## src/rtl/ext_int_controller.sv

```systemverilog
// External-interrupt front end for INT0/INT1: synchronise, debounce, sense, flag, mask and
// present a single prioritised request to the interrupt handler over a memory-mapped interface.
module ext_int_controller #(
    parameter int                      ADDRESS_BITS    = 32,
    parameter int                      DEBOUNCE_CYCLES = 4,
    parameter int                      DEB_CNT_BITS    = 8,
    parameter logic [ADDRESS_BITS-1:0] EIFR_ADDR       = 32'h2070,
    parameter logic [ADDRESS_BITS-1:0] EIMSK_ADDR      = 32'h2074,
    parameter logic [ADDRESS_BITS-1:0] EICRA_ADDR      = 32'h2078
) (
    input  logic                    clock,
    input  logic                    reset,
    input  logic                    PIND2_in,
    input  logic                    PIND3_in,
    input  logic [ADDRESS_BITS-1:0] d_mem_address_in,
    input  logic [7:0]              d_mem_data_in,
    input  logic                    d_mem_write,
    input  logic                    d_mem_read,
    output logic [7:0]              reg_read_data,
    output logic                    reg_read_hit,
    input  logic                    irq_ack,
    output logic                    I_request,
    output logic                    irq_id,
    output logic [7:0]              EIMSK
);

    typedef enum logic {
        S_IDLE,
        S_SERVICE
    } state_t;

    state_t     state;
    state_t     state_next;
    logic       id_next;
    logic       in_service;

    logic [1:0] pins;
    logic [1:0] sync_meta;
    logic [1:0] sync_out;
    logic [1:0] deb;
    logic [1:0] prev;
    logic [1:0] fall;
    logic [1:0] rise;

    logic [3:0] isc;
    logic [1:0] msk;
    logic [1:0] flags;
    logic [1:0] flags_next;
    logic [1:0] set_evt;
    logic [1:0] clr_evt;
    logic [1:0] pending;
    logic [1:0] req;

    logic       hit_eifr;
    logic       hit_eimsk;
    logic       hit_eicra;
    logic       unused_data_bits;

    assign pins = {PIND3_in, PIND2_in};

    always_ff @(posedge clock) begin
        if (!reset) begin
            sync_meta <= 2'b11;
            sync_out  <= 2'b11;
        end else begin
            sync_meta <= pins;
            sync_out  <= sync_meta;
        end
    end

    generate
        if (DEBOUNCE_CYCLES == 0) begin : g_bypass
            assign deb = sync_out;
        end else begin : g_debounce
            localparam logic [DEB_CNT_BITS-1:0] DEB_LAST = DEB_CNT_BITS'(DEBOUNCE_CYCLES - 1);

            logic [DEB_CNT_BITS-1:0] deb_cnt [2];
            logic [1:0]              deb_q;

            // The level only moves after DEBOUNCE_CYCLES consecutive disagreeing samples.
            always_ff @(posedge clock) begin
                if (!reset) begin
                    deb_q      <= 2'b11;
                    deb_cnt[0] <= '0;
                    deb_cnt[1] <= '0;
                end else begin
                    for (int n = 0; n < 2; n++) begin
                        if (sync_out[n] == deb_q[n]) begin
                            deb_cnt[n] <= '0;
                        end else if (deb_cnt[n] == DEB_LAST) begin
                            deb_q[n]   <= sync_out[n];
                            deb_cnt[n] <= '0;
                        end else begin
                            deb_cnt[n] <= deb_cnt[n] + DEB_CNT_BITS'(1);
                        end
                    end
                end
            end

            assign deb = deb_q;
        end
    endgenerate

    always_ff @(posedge clock) begin
        if (!reset) begin
            prev <= 2'b11;
        end else begin
            prev <= deb;
        end
    end

    assign fall = prev & ~deb;
    assign rise = ~prev & deb;

    assign hit_eifr  = (d_mem_address_in == EIFR_ADDR);
    assign hit_eimsk = (d_mem_address_in == EIMSK_ADDR);
    assign hit_eicra = (d_mem_address_in == EICRA_ADDR);

    always_comb begin
        set_evt = '0;
        pending = '0;
        for (int n = 0; n < 2; n++) begin
            unique case (isc[2*n +: 2])
                2'b00: begin
                    set_evt[n] = 1'b0;
                    pending[n] = ~deb[n];
                end
                2'b01: begin
                    set_evt[n] = fall[n] | rise[n];
                    pending[n] = flags[n];
                end
                2'b10: begin
                    set_evt[n] = fall[n];
                    pending[n] = flags[n];
                end
                default: begin
                    set_evt[n] = rise[n];
                    pending[n] = flags[n];
                end
            endcase
        end
    end

    // A set event in the same cycle outranks clearing by write or by acknowledge.
    always_comb begin
        clr_evt = '0;
        if (d_mem_write && hit_eifr) begin
            clr_evt = d_mem_data_in[1:0];
        end
        if (irq_ack && in_service) begin
            clr_evt[irq_id] = 1'b1;
        end
        flags_next = (flags & ~clr_evt) | set_evt;
    end

    always_ff @(posedge clock) begin
        if (!reset) begin
            isc   <= '0;
            msk   <= '0;
            flags <= '0;
        end else begin
            flags <= flags_next;
            if (d_mem_write && hit_eicra) begin
                isc <= d_mem_data_in[3:0];
            end
            if (d_mem_write && hit_eimsk) begin
                msk <= d_mem_data_in[1:0];
            end
        end
    end

    assign req        = msk & pending;
    assign in_service = (state == S_SERVICE);

    // Arbitration only happens from idle, so a source in service is never pre-empted.
    always_comb begin
        state_next = state;
        id_next    = irq_id;
        unique case (state)
            S_IDLE: begin
                if (|req) begin
                    state_next = S_SERVICE;
                    id_next    = ~req[0];
                end
            end
            S_SERVICE: begin
                if (irq_ack) begin
                    state_next = S_IDLE;
                end
            end
            default: begin
                state_next = S_IDLE;
            end
        endcase
    end

    always_ff @(posedge clock) begin
        if (!reset) begin
            state     <= S_IDLE;
            irq_id    <= 1'b0;
            I_request <= 1'b0;
        end else begin
            state     <= state_next;
            irq_id    <= id_next;
            I_request <= (state_next == S_SERVICE);
        end
    end

    always_comb begin
        reg_read_data = '0;
        if (hit_eifr) begin
            reg_read_data = {6'b0, flags};
        end else if (hit_eimsk) begin
            reg_read_data = {6'b0, msk};
        end else if (hit_eicra) begin
            reg_read_data = {4'b0, isc};
        end
    end

    assign reg_read_hit     = d_mem_read & (hit_eifr | hit_eimsk | hit_eicra);
    assign EIMSK            = {6'b0, msk};
    assign unused_data_bits = ^d_mem_data_in[7:4];

endmodule

```

## config.mk

```make
export PLATFORM = asap7
export DESIGN_NAME = ext_int_controller
export DESIGN_NICKNAME = d
export VERILOG_FILES = /design/src/rtl/ext_int_controller.sv
export SDC_FILE = /design/constraint.sdc
export NUM_CORES = 1
export LEC_CHECK = 0
export ABC_AREA = 1
export BUFFER_PORTS_ARGS = -buffer_cell BUFx2_ASAP7_75t_R
export CAP_MARGIN = 20
export CORE_MARGIN = 2
export CORE_UTILIZATION = 39
export CORNER = BC
export CTS_CLUSTER_DIAMETER = 50
export CTS_CLUSTER_SIZE = 20
export DETAILED_ROUTE_END_ITERATION = 10
export GPL_ROUTABILITY_DRIVEN = 0
export PLACE_DENSITY = 0.63
export SLEW_MARGIN = 20
export SYNTH_ARGS = -nofsm -noshare
export SYNTH_HDL_FRONTEND = slang
export SYNTH_SLANG_ARGS = --single-unit
```

## constraint.sdc

```tcl
# times in ps, capacitances in fF
create_clock -name clock -period 350 [get_ports clock]
set_input_delay 70 -clock clock [delete_from_list [all_inputs] [get_ports clock]]
set_output_delay 70 -clock clock [all_outputs]
set_load 2 [all_outputs]
```

==> results by group, run 1 <==
STA
  – Max-slew violations: 0
  – Final hold vios: 0
  – RSZ-0062 raised after global routing: no
  – Tcrit/Tclk final: 79.7%
  – Slew headroom: 69.8%
  – Worst Slack Setup Final: 70.9 ps
  – Tmin final: 279 ps
  – Fmax achieved: around 3.6 GHz
  – Setup TNS Final: 0 ps
  – Measured slew at the worst slew-check pin: 96.6 ps
  – Final setup vio count: 0
  – Clock Skews: 3.08 ps

Setup path
  – CP Buf/Inv Count: 2
  – Crit-path cells: BUFx2 -> NOR2x1 -> NAND2x1 -> NOR2x1 -> NAND2x2 -> NOR2x1 -> AND2x2 -> AOI21x1 -> NAND2x1 -> BUFx2
  – Delay-heaviest family, CP: simple AND/OR/NAND/NOR gates
  – Critical path's slowest cell: NAND2x2
  – Critical Path Max Stage Delay: between 20 and 25 ps
  – Crit-path max FO: 8
  – CP most frequent cell: NOR2x1
  – Data required, critical path: 280 ps
  – Crit path kind: input port to output pin
  – Crit path DAT: 209 ps
  – Worst setup EP type: output pin
  – Startpoint Class: input port
  – Setup slack, reg-to-reg: 184 ps

Finish
  – Fillers: between 400 and 500
  – Final Net Count: between 300 and 400
  – Area growth, synth to finish: 18.8%
  – Share of layout cells above drive strength 1: between 30% and 40%
  – N_diodes: 0

Clock network
  – Worst-Skew Late Latency: 37 ps
  – Post-CTS Resized: 0
  – Post-CTS setup buffer count: 0
  – CTS tree: done
  – CTS H-tree depth: 2
  – Clk sinks: 34
  – Hold-fix buffers at CTS: 0
  – CTS Root Cell: BUFx2
  – CTS clk-pin slew, worst paths: between 20 and 25 ps
  – Max clock buf depth: 2
  – CTS Buf Count: 5

Drt
  – DRT iter0 DRCs: 35
  – Detailed Route WL: 546 um
  – Per-cell routed wire length: 1.46 um
  – 1st-pass router iterations: 4
  – Vias post-DR: 2052
  – Routed vias/inst: around 5.5
  – Post-DRT Antenna Nets: 0
  – # DRC: 0

Pwr
  – Leakage: between 20 and 25 nW
  – Maximum VDD drop: around 2 mV
  – Pwr Density: 7080 mW/mm^2

Logic synthesis
  – Count leader, synth: NAND2x1
  – YS warnings: 1
  – Sequential area share after synthesis: between 30% and 40%
  – Most instantiated cells after synthesis: NAND2x1 (44), NOR2x1 (37), INVx1 (36), DFFHQNx1 (34), AOI21x1 (17)
  – Ranking of synthesized cells by area: DFFHQNx1 (34%), NAND2x1 (13%), NOR2x1 (11%), AOI21x1 (6.8%), INVx1 (5.4%)
  – Synth area leader: DFFHQNx1
  – Async SR Flop Fraction: 0%
  – Dominant synthesized flop cell: DFFHQNx1
  – Syn Std Cell Area: 29.3 sq um
  – FF+latch count, synth: 34
  – Gate Count Post-Synth: roughly 260
  – Yosys cell types: 24
  – Synth top area share: 33.9%
  – Mean Syn Cell Area: between 0.1 and 0.15 sq um

Global routing
  – GRT overflow: 0
  – All-layer global routing usage: 4.23%
  – First-pass GRT wire length: 899 um
  – Vias in the first global route: 2042
  – Largest net degree at the start of global routing: 13

Floorplan
  – Overall die width: ~13 um
  – Chip height: 12.7 um
  – Die area: 160 sq um
  – Initial core utilization: 40.7%
  – FP Rows: 31
  – Core Region: between 70 and 80 sq um
  – IO Pins: between 60 and 70

Placement
  – HPWL after DPL: 474 um
  – I/O Buffers: 51
  – Setup WS pre-CTS: 71.6 ps

Outcome
  – Status: finished clean

Min path
  – HP Class: flip-flop to flip-flop

Job
  – MaxCap Viol Count: 0
## where the power goes
part	switching [mW]	total (mW)	internal, mW
Clock	0.0457	0.0722	0.0266
Sequential	0.000908	0.147	0.146
Combinational	0.0145	0.0268	0.0122
## sequential cells by signal (all words and copies together), names as in the netlist
register / cells
g_debounce.deb_cnt: 16
isc: 4
deb: 2
flags: 2
msk: 2
prev: 2
sync_meta: 2
sync_out: 2
in_service: 1
irq_id: 1
## cells in the final DEF, fill, tap and decap left out, types with 12 or more instances in the layout
cell      count
AND2x2       12
AOI21x1      17
BUFx2        58
DFFHQNx1     34
INVx1        36
NAND2x1      44
NOR2x1       37
## final timing paths
path	start	end	cells after the start
max	d_mem_address_in[26]	reg_read_data[1]	10
min	sync_meta[0]	sync_out[0]	1
max reg2reg	g_debounce.deb_cnt[1][0]	g_debounce.deb_cnt[1][7]	7
min reg2reg	sync_meta[0]	sync_out[0]	1
## logic make-up (layout without fill, tap and decap cells)
group / Yosys count / count (layout) / share of synthesized area (%)
simple gates: 121 / 121 / 38.0
buf+inv: 53 / 99 / 9.62
compound gates: 47 / 47 / 17.2
flops: 34 / 34 / 33.9
xor+xnor: 2 / 2 / 1.10
other cells: 1 / 10 / 0.149
## through the flow
stage	utilization, %	hold slack (ps)	cells	area [sq um]	power, mW
after floorplan	-	30.4	267	29.7	0.169
after global placement	47.7	30.6	368	34.3	0.180
after detailed placement	47.7	30.8	368	34.3	0.180
after CTS	48.4	29.4	375	34.8	0.248
after global routing	48.4	31.0	375	34.8	0.254
final	48.4	29.1	375	34.8	0.246
## final cells by class
type / instances / area [sq um] / area share [%]
tie: 10 / 0.437 / 1.26
multi-input combinational: 170 / 16.5 / 47.4
inverter: 41 / 1.90 / 5.45
tap: 62 / 1.81 / 5.20
sequential: 34 / 9.91 / 28.5
timing repair buffer: 51 / 3.72 / 10.7
clock buffer: 7 / 0.510 / 1.47
## per-layer routing
| metal | part of all wire [%] | up-vias | wire (um) | GRT usage, % |
|---|---|---|---|---|
| M5 | 9.9 | 0 | 54 | 3.08 |
| M4 | 7.0 | 56 | 38 | 1.98 |
| M7 | 0 | - | 0 | 0 |
| M1 | - | 895 | - | - |
| M3 | 47 | 90 | 254 | 8.04 |
| M6 | 0 | 0 | 0 | 0 |
| M2 | 36 | 1011 | 198 | 7.78 |
Note: power is estimated with default switching activity, not from simulation.
==> inputs of run 2 (changes only) <==
--- a/config.mk
+++ b/config.mk
@@ -5,7 +5,7 @@
 export SDC_FILE = /design/constraint.sdc
 export NUM_CORES = 1
 export LEC_CHECK = 0
-export ABC_AREA = 1
+export ABC_AREA = 0
 export BUFFER_PORTS_ARGS = -buffer_cell BUFx2_ASAP7_75t_R
 export CAP_MARGIN = 20
 export CORE_MARGIN = 2
@@ -15,7 +15,7 @@
 export CTS_CLUSTER_SIZE = 20
 export DETAILED_ROUTE_END_ITERATION = 10
 export GPL_ROUTABILITY_DRIVEN = 0
-export PLACE_DENSITY = 0.63
+export PLACE_DENSITY = 0.66
 export SLEW_MARGIN = 20
 export SYNTH_ARGS = -nofsm -noshare
 export SYNTH_HDL_FRONTEND = slang
==> constraint.sdc (replaced) <==
# times in ps, capacitances in fF
create_clock -name clock -period 251 [get_ports clock]
set_input_delay 50.2 -clock clock [delete_from_list [all_inputs] [get_ports clock]]
set_output_delay 50.2 -clock clock [all_outputs]
set_load 2 [all_outputs]
==> run 2 against run 1 <==
- die area decreased by 9.5%
- register-to-register slack worse by 120 ps
- global-route usage grew 0.17 points
- final cell count fell by 16%
- hold slack worse by 5.1 ps
- setup slack worse by 62 ps
- sequential power rose by 39%
- critical path type unchanged
- critical endpoint is now reg_read_data[3]
- largest power group unchanged
==> results by group, run 2 <==
Floorplan
  – FP Rows: 29 (was 31)
  – IO Pins: 66 (unchanged)
  – Core Region: 62.6 sq um (was 71.9 sq um)
  – Chip height: 12.0 um (was 12.7 um)
  – Initial core utilization: 40.4% (was 40.7%)
  – Overall die width: 12.0 um (was 12.7 um)
  – Die area: 145 sq um (was 160 sq um)

Logic synthesis
  – Gate Count Post-Synth: 200 (was 258)
  – YS warnings: 1 (unchanged)
  – Ranking of synthesized cells by area: DFFHQNx1 (39%), AND3x1 (9.7%), NAND2x1 (8.3%), XOR2x2 (5.1%), AOI221x1 (4.8%) (was DFFHQNx1 (34%), NAND2x1 (13%), NOR2x1 (11%), AOI21x1 (6.8%), INVx1 (5.4%))
  – Synth area leader: DFFHQNx1 (unchanged)
  – Synth top area share: 39.3% (was 33.9%)
  – Count leader, synth: DFFHQNx1 (was NAND2x1)
  – Mean Syn Cell Area: 0.126 sq um (was 0.113 sq um)
  – Dominant synthesized flop cell: DFFHQNx1 (unchanged)
  – Yosys cell types: 22 (was 24)
  – Async SR Flop Fraction: 0% (unchanged)
  – FF+latch count, synth: 34 (unchanged)
  – Most instantiated cells after synthesis: DFFHQNx1 (34), AND3x1 (28), NAND2x1 (24), INVx1 (22), BUFx2 (12) (was NAND2x1 (44), NOR2x1 (37), INVx1 (36), DFFHQNx1 (34), AOI21x1 (17))
  – Syn Std Cell Area: 25.3 sq um (was 29.3 sq um)
  – Sequential area share after synthesis: 39.3% (was 33.9%)

Pwr
  – Seq pwr share: 53.2% (was 59.8%)
  – Clock power share: 38.3% (was 29.4%)
  – Tot Pwr: 385 uW (was 246 uW)
  – Pwr Density: 12300 mW/mm^2 (was 7080 mW/mm^2)
  – Switching part of the total: 21.8% (was 24.8%)
  – Cell Int Power: 301 uW (was 185 uW)
  – Net Sw Power: 83.9 uW (was 61.1 uW)
  – Maximum VDD drop: 3.57 mV (was 2.02 mV)
  – Combinational share of power: 8.5% (was 10.9%)
  – Leakage: 19.1 nW (was 20.8 nW)

STA
  – Final setup vio count: 0 (unchanged)
  – Slew headroom: 82.8% (was 69.8%)
  – RSZ-0062 raised after global routing: no (unchanged)
  – Final hold vios: 0 (unchanged)
  – Worst Slack Setup Final: 8.54 ps (was 70.9 ps)
  – Measured slew at the worst slew-check pin: 55.2 ps (was 96.6 ps)
  – Tmin final: 242 ps
  – Clock Skews: 3.24 ps (was 3.08 ps)
  – Final hold slack: 24.0 ps (was 29.1 ps)
  – Setup TNS Final: 0 ps (unchanged)
  – Tcrit/Tclk final: 96.6%
  – Max-slew violations: 0 (unchanged)
  – Fmax achieved: 4.12 GHz

Finish
  – Biggest register: g_debounce.deb_cnt (unchanged)
  – Commonest cells after routing, fill and taps aside: BUFx2 (53), DFFHQNx1 (34), AND3x1 (28) (was BUFx2 (58), NAND2x1 (44), NOR2x1 (37))
  – Leading cell type in the layout, fill and taps excluded: BUFx2 (unchanged)
  – Final Non-Filler Cells: 316 (was 375)
  – Max reg flops: 16 (unchanged)
  – Largest regs: g_debounce.deb_cnt x16, isc x4 (unchanged)
  – Area growth, synth to finish: 23.9% (was 18.8%)
  – Post-route cell area: 31.3 sq um (was 34.8 sq um)
  – N_diodes: 0 (unchanged)
  – Final Net Count: 305 (was 360)
  – Fillers: 345 (was 428)
  – Share of layout cells above drive strength 1: 36.8% (was 30.7%)
  – Util after Layout: 50.0% (was 48.4%)

Setup path
  – Worst setup EP type: output pin (unchanged)
  – Crit-path max FO: 6 (was 8)
  – Crit path DAT: 192 ps (was 209 ps)
  – Crit path kind: input port to output pin (unchanged)
  – Data required, critical path: 201 ps (was 280 ps)
  – R2R depth: 5 (was 7)
  – Startpoint Class: input port (unchanged)

Clock network
  – CTS clk-pin slew, worst paths: 23 ps (was 21 ps)
  – CTS tree: done (unchanged)
  – CTS Root Cell: BUFx2 (unchanged)
  – Hold-fix buffers at CTS: 0 (unchanged)
  – Max clock buf depth: 2 (unchanged)
  – CTS H-tree depth: 2 (unchanged)
  – Worst-Skew Late Latency: 37 ps (about the same)
  – CTS Buf Count: 5 (unchanged)
  – Clk sinks: 34 (unchanged)

Global routing
  – All-layer global routing usage: 4.40% (was 4.23%)
  – Largest net degree at the start of global routing: 16 (was 13)
  – First-pass GRT wire length: 840 um (was 899 um)
  – GRT overflow: 0 (unchanged)
  – Vias in the first global route: 1762 (was 2042)

Placement
  – I/O Buffers: 51 (unchanged)
  – Area of placed instances: 30.2 sq um (was 34.3 sq um)
  – HPWL after DPL: 436 um (was 474 um)
  – Placed Cells: 307 (was 368)
  – Setup WS pre-CTS: 0.874 ps (was 71.6 ps)

Drt
  – Per-cell routed wire length: 1.64 um (was 1.46 um)
  – Routed vias/inst: 5.94 (was 5.47)
  – DR WL M3: 198 um (was 254 um)
  – Detailed Route WL: 518 um (was 546 um)
  – DRT iter0 DRCs: 72 (was 35)
  – M2 wire length: 196 um (was 198 um)
  – # DRC: 0 (unchanged)
  – Post-DRT Antenna Nets: 0 (unchanged)
  – M4 wire length: 101 um (was 38 um)
  – 1st-pass router iterations: 2 (was 4)
  – Vias post-DR: 1876 (was 2052)

Outcome
  – Status: finished clean (unchanged)

Job
  – MaxCap Viol Count: 0 (unchanged)

Min path
  – HP Class: input port to flip-flop (was flip-flop to flip-flop)
  – Worst Hold Path Cells: 2 (was 1)
==> run 2: changes by cell type in the layout (fill, tap and decap cells not counted), moves of 7 or more <==
cell,delta
NOR2x1,-32
NAND2x1,-20
AND3x1,+18
AOI21x1,-17
INVx1,-14
AND2x2,-7
BUFx3,+7
OR3x1,+7
==> run 2: what timing repair did <==
action	in CTS	in global routing
resized for setup	0	3
setup endpoints to repair	0	3
setup buffers	0	2
==> run 2: cells by family after synthesis <==
family	Yosys count	synth area share (%)
simple gates	96	34.7
buf+inv	35	7.74
flops	34	39.3
compound gates	26	13.0
xor+xnor	8	5.08
other cells	1	0.173
==> run 2: power by group through the flow <==
stage | registers (mW) | clock network [mW] | logic [mW]
after floorplan | 0.213 | 0 | 0.0192
after global placement | 0.213 | 0 | 0.0322
after detailed placement | 0.213 | 0 | 0.0324
after CTS | 0.205 | 0.150 | 0.0325
after global routing | 0.205 | 0.156 | 0.0343
final | 0.205 | 0.147 | 0.0326
==> run 2: worst max-delay path, cell delays in order <==
cell	delay [ps]
BUFx2	11
OR4x1	25
OR5x1	25
OR3x1	24
NOR2x1	19
AND3x1	22
BUFx3	14
==> run 2: cell type report <==
cell class / count / area [sq um] / area share [%]
Multi-Input combinational cell: 130 / 13.3 / 42.6
Tie cell: 10 / 0.437 / 1.40
Inverter: 22 / 0.962 / 3.08
Tap cell: 58 / 1.69 / 5.41
Timing Repair Buffer: 55 / 4.11 / 13.1
Sequential cell: 34 / 9.91 / 31.7
Clock buffer: 7 / 0.831 / 2.66
==> run 2: worst paths after layout <==
path / slack, ps / start / endpoint
worst max-delay path: 9 / d_mem_address_in[29] / reg_read_data[3]
worst min-delay path: 24 / PIND2_in / sync_meta[0]
worst max register to register: 62 / g_debounce.deb_cnt[0][0] / g_debounce.deb_cnt[0][7]
worst min register to register: 29 / sync_meta[1] / sync_out[1]
==> run 2: routing by layer <==
| metal | track usage (%) | up-vias | part of all wire, % |
|---|---|---|---|
| M1 | - | 791 | - |
| M2 | 8.09 | 948 | 38 |
| M3 | 7.15 | 116 | 38 |
| M4 | 5.10 | 21 | 19 |
| M5 | 1.66 | 0 | 4.1 |
| M6 | 0 | 0 | 0 |
| M7 | 0 | - | 0 |
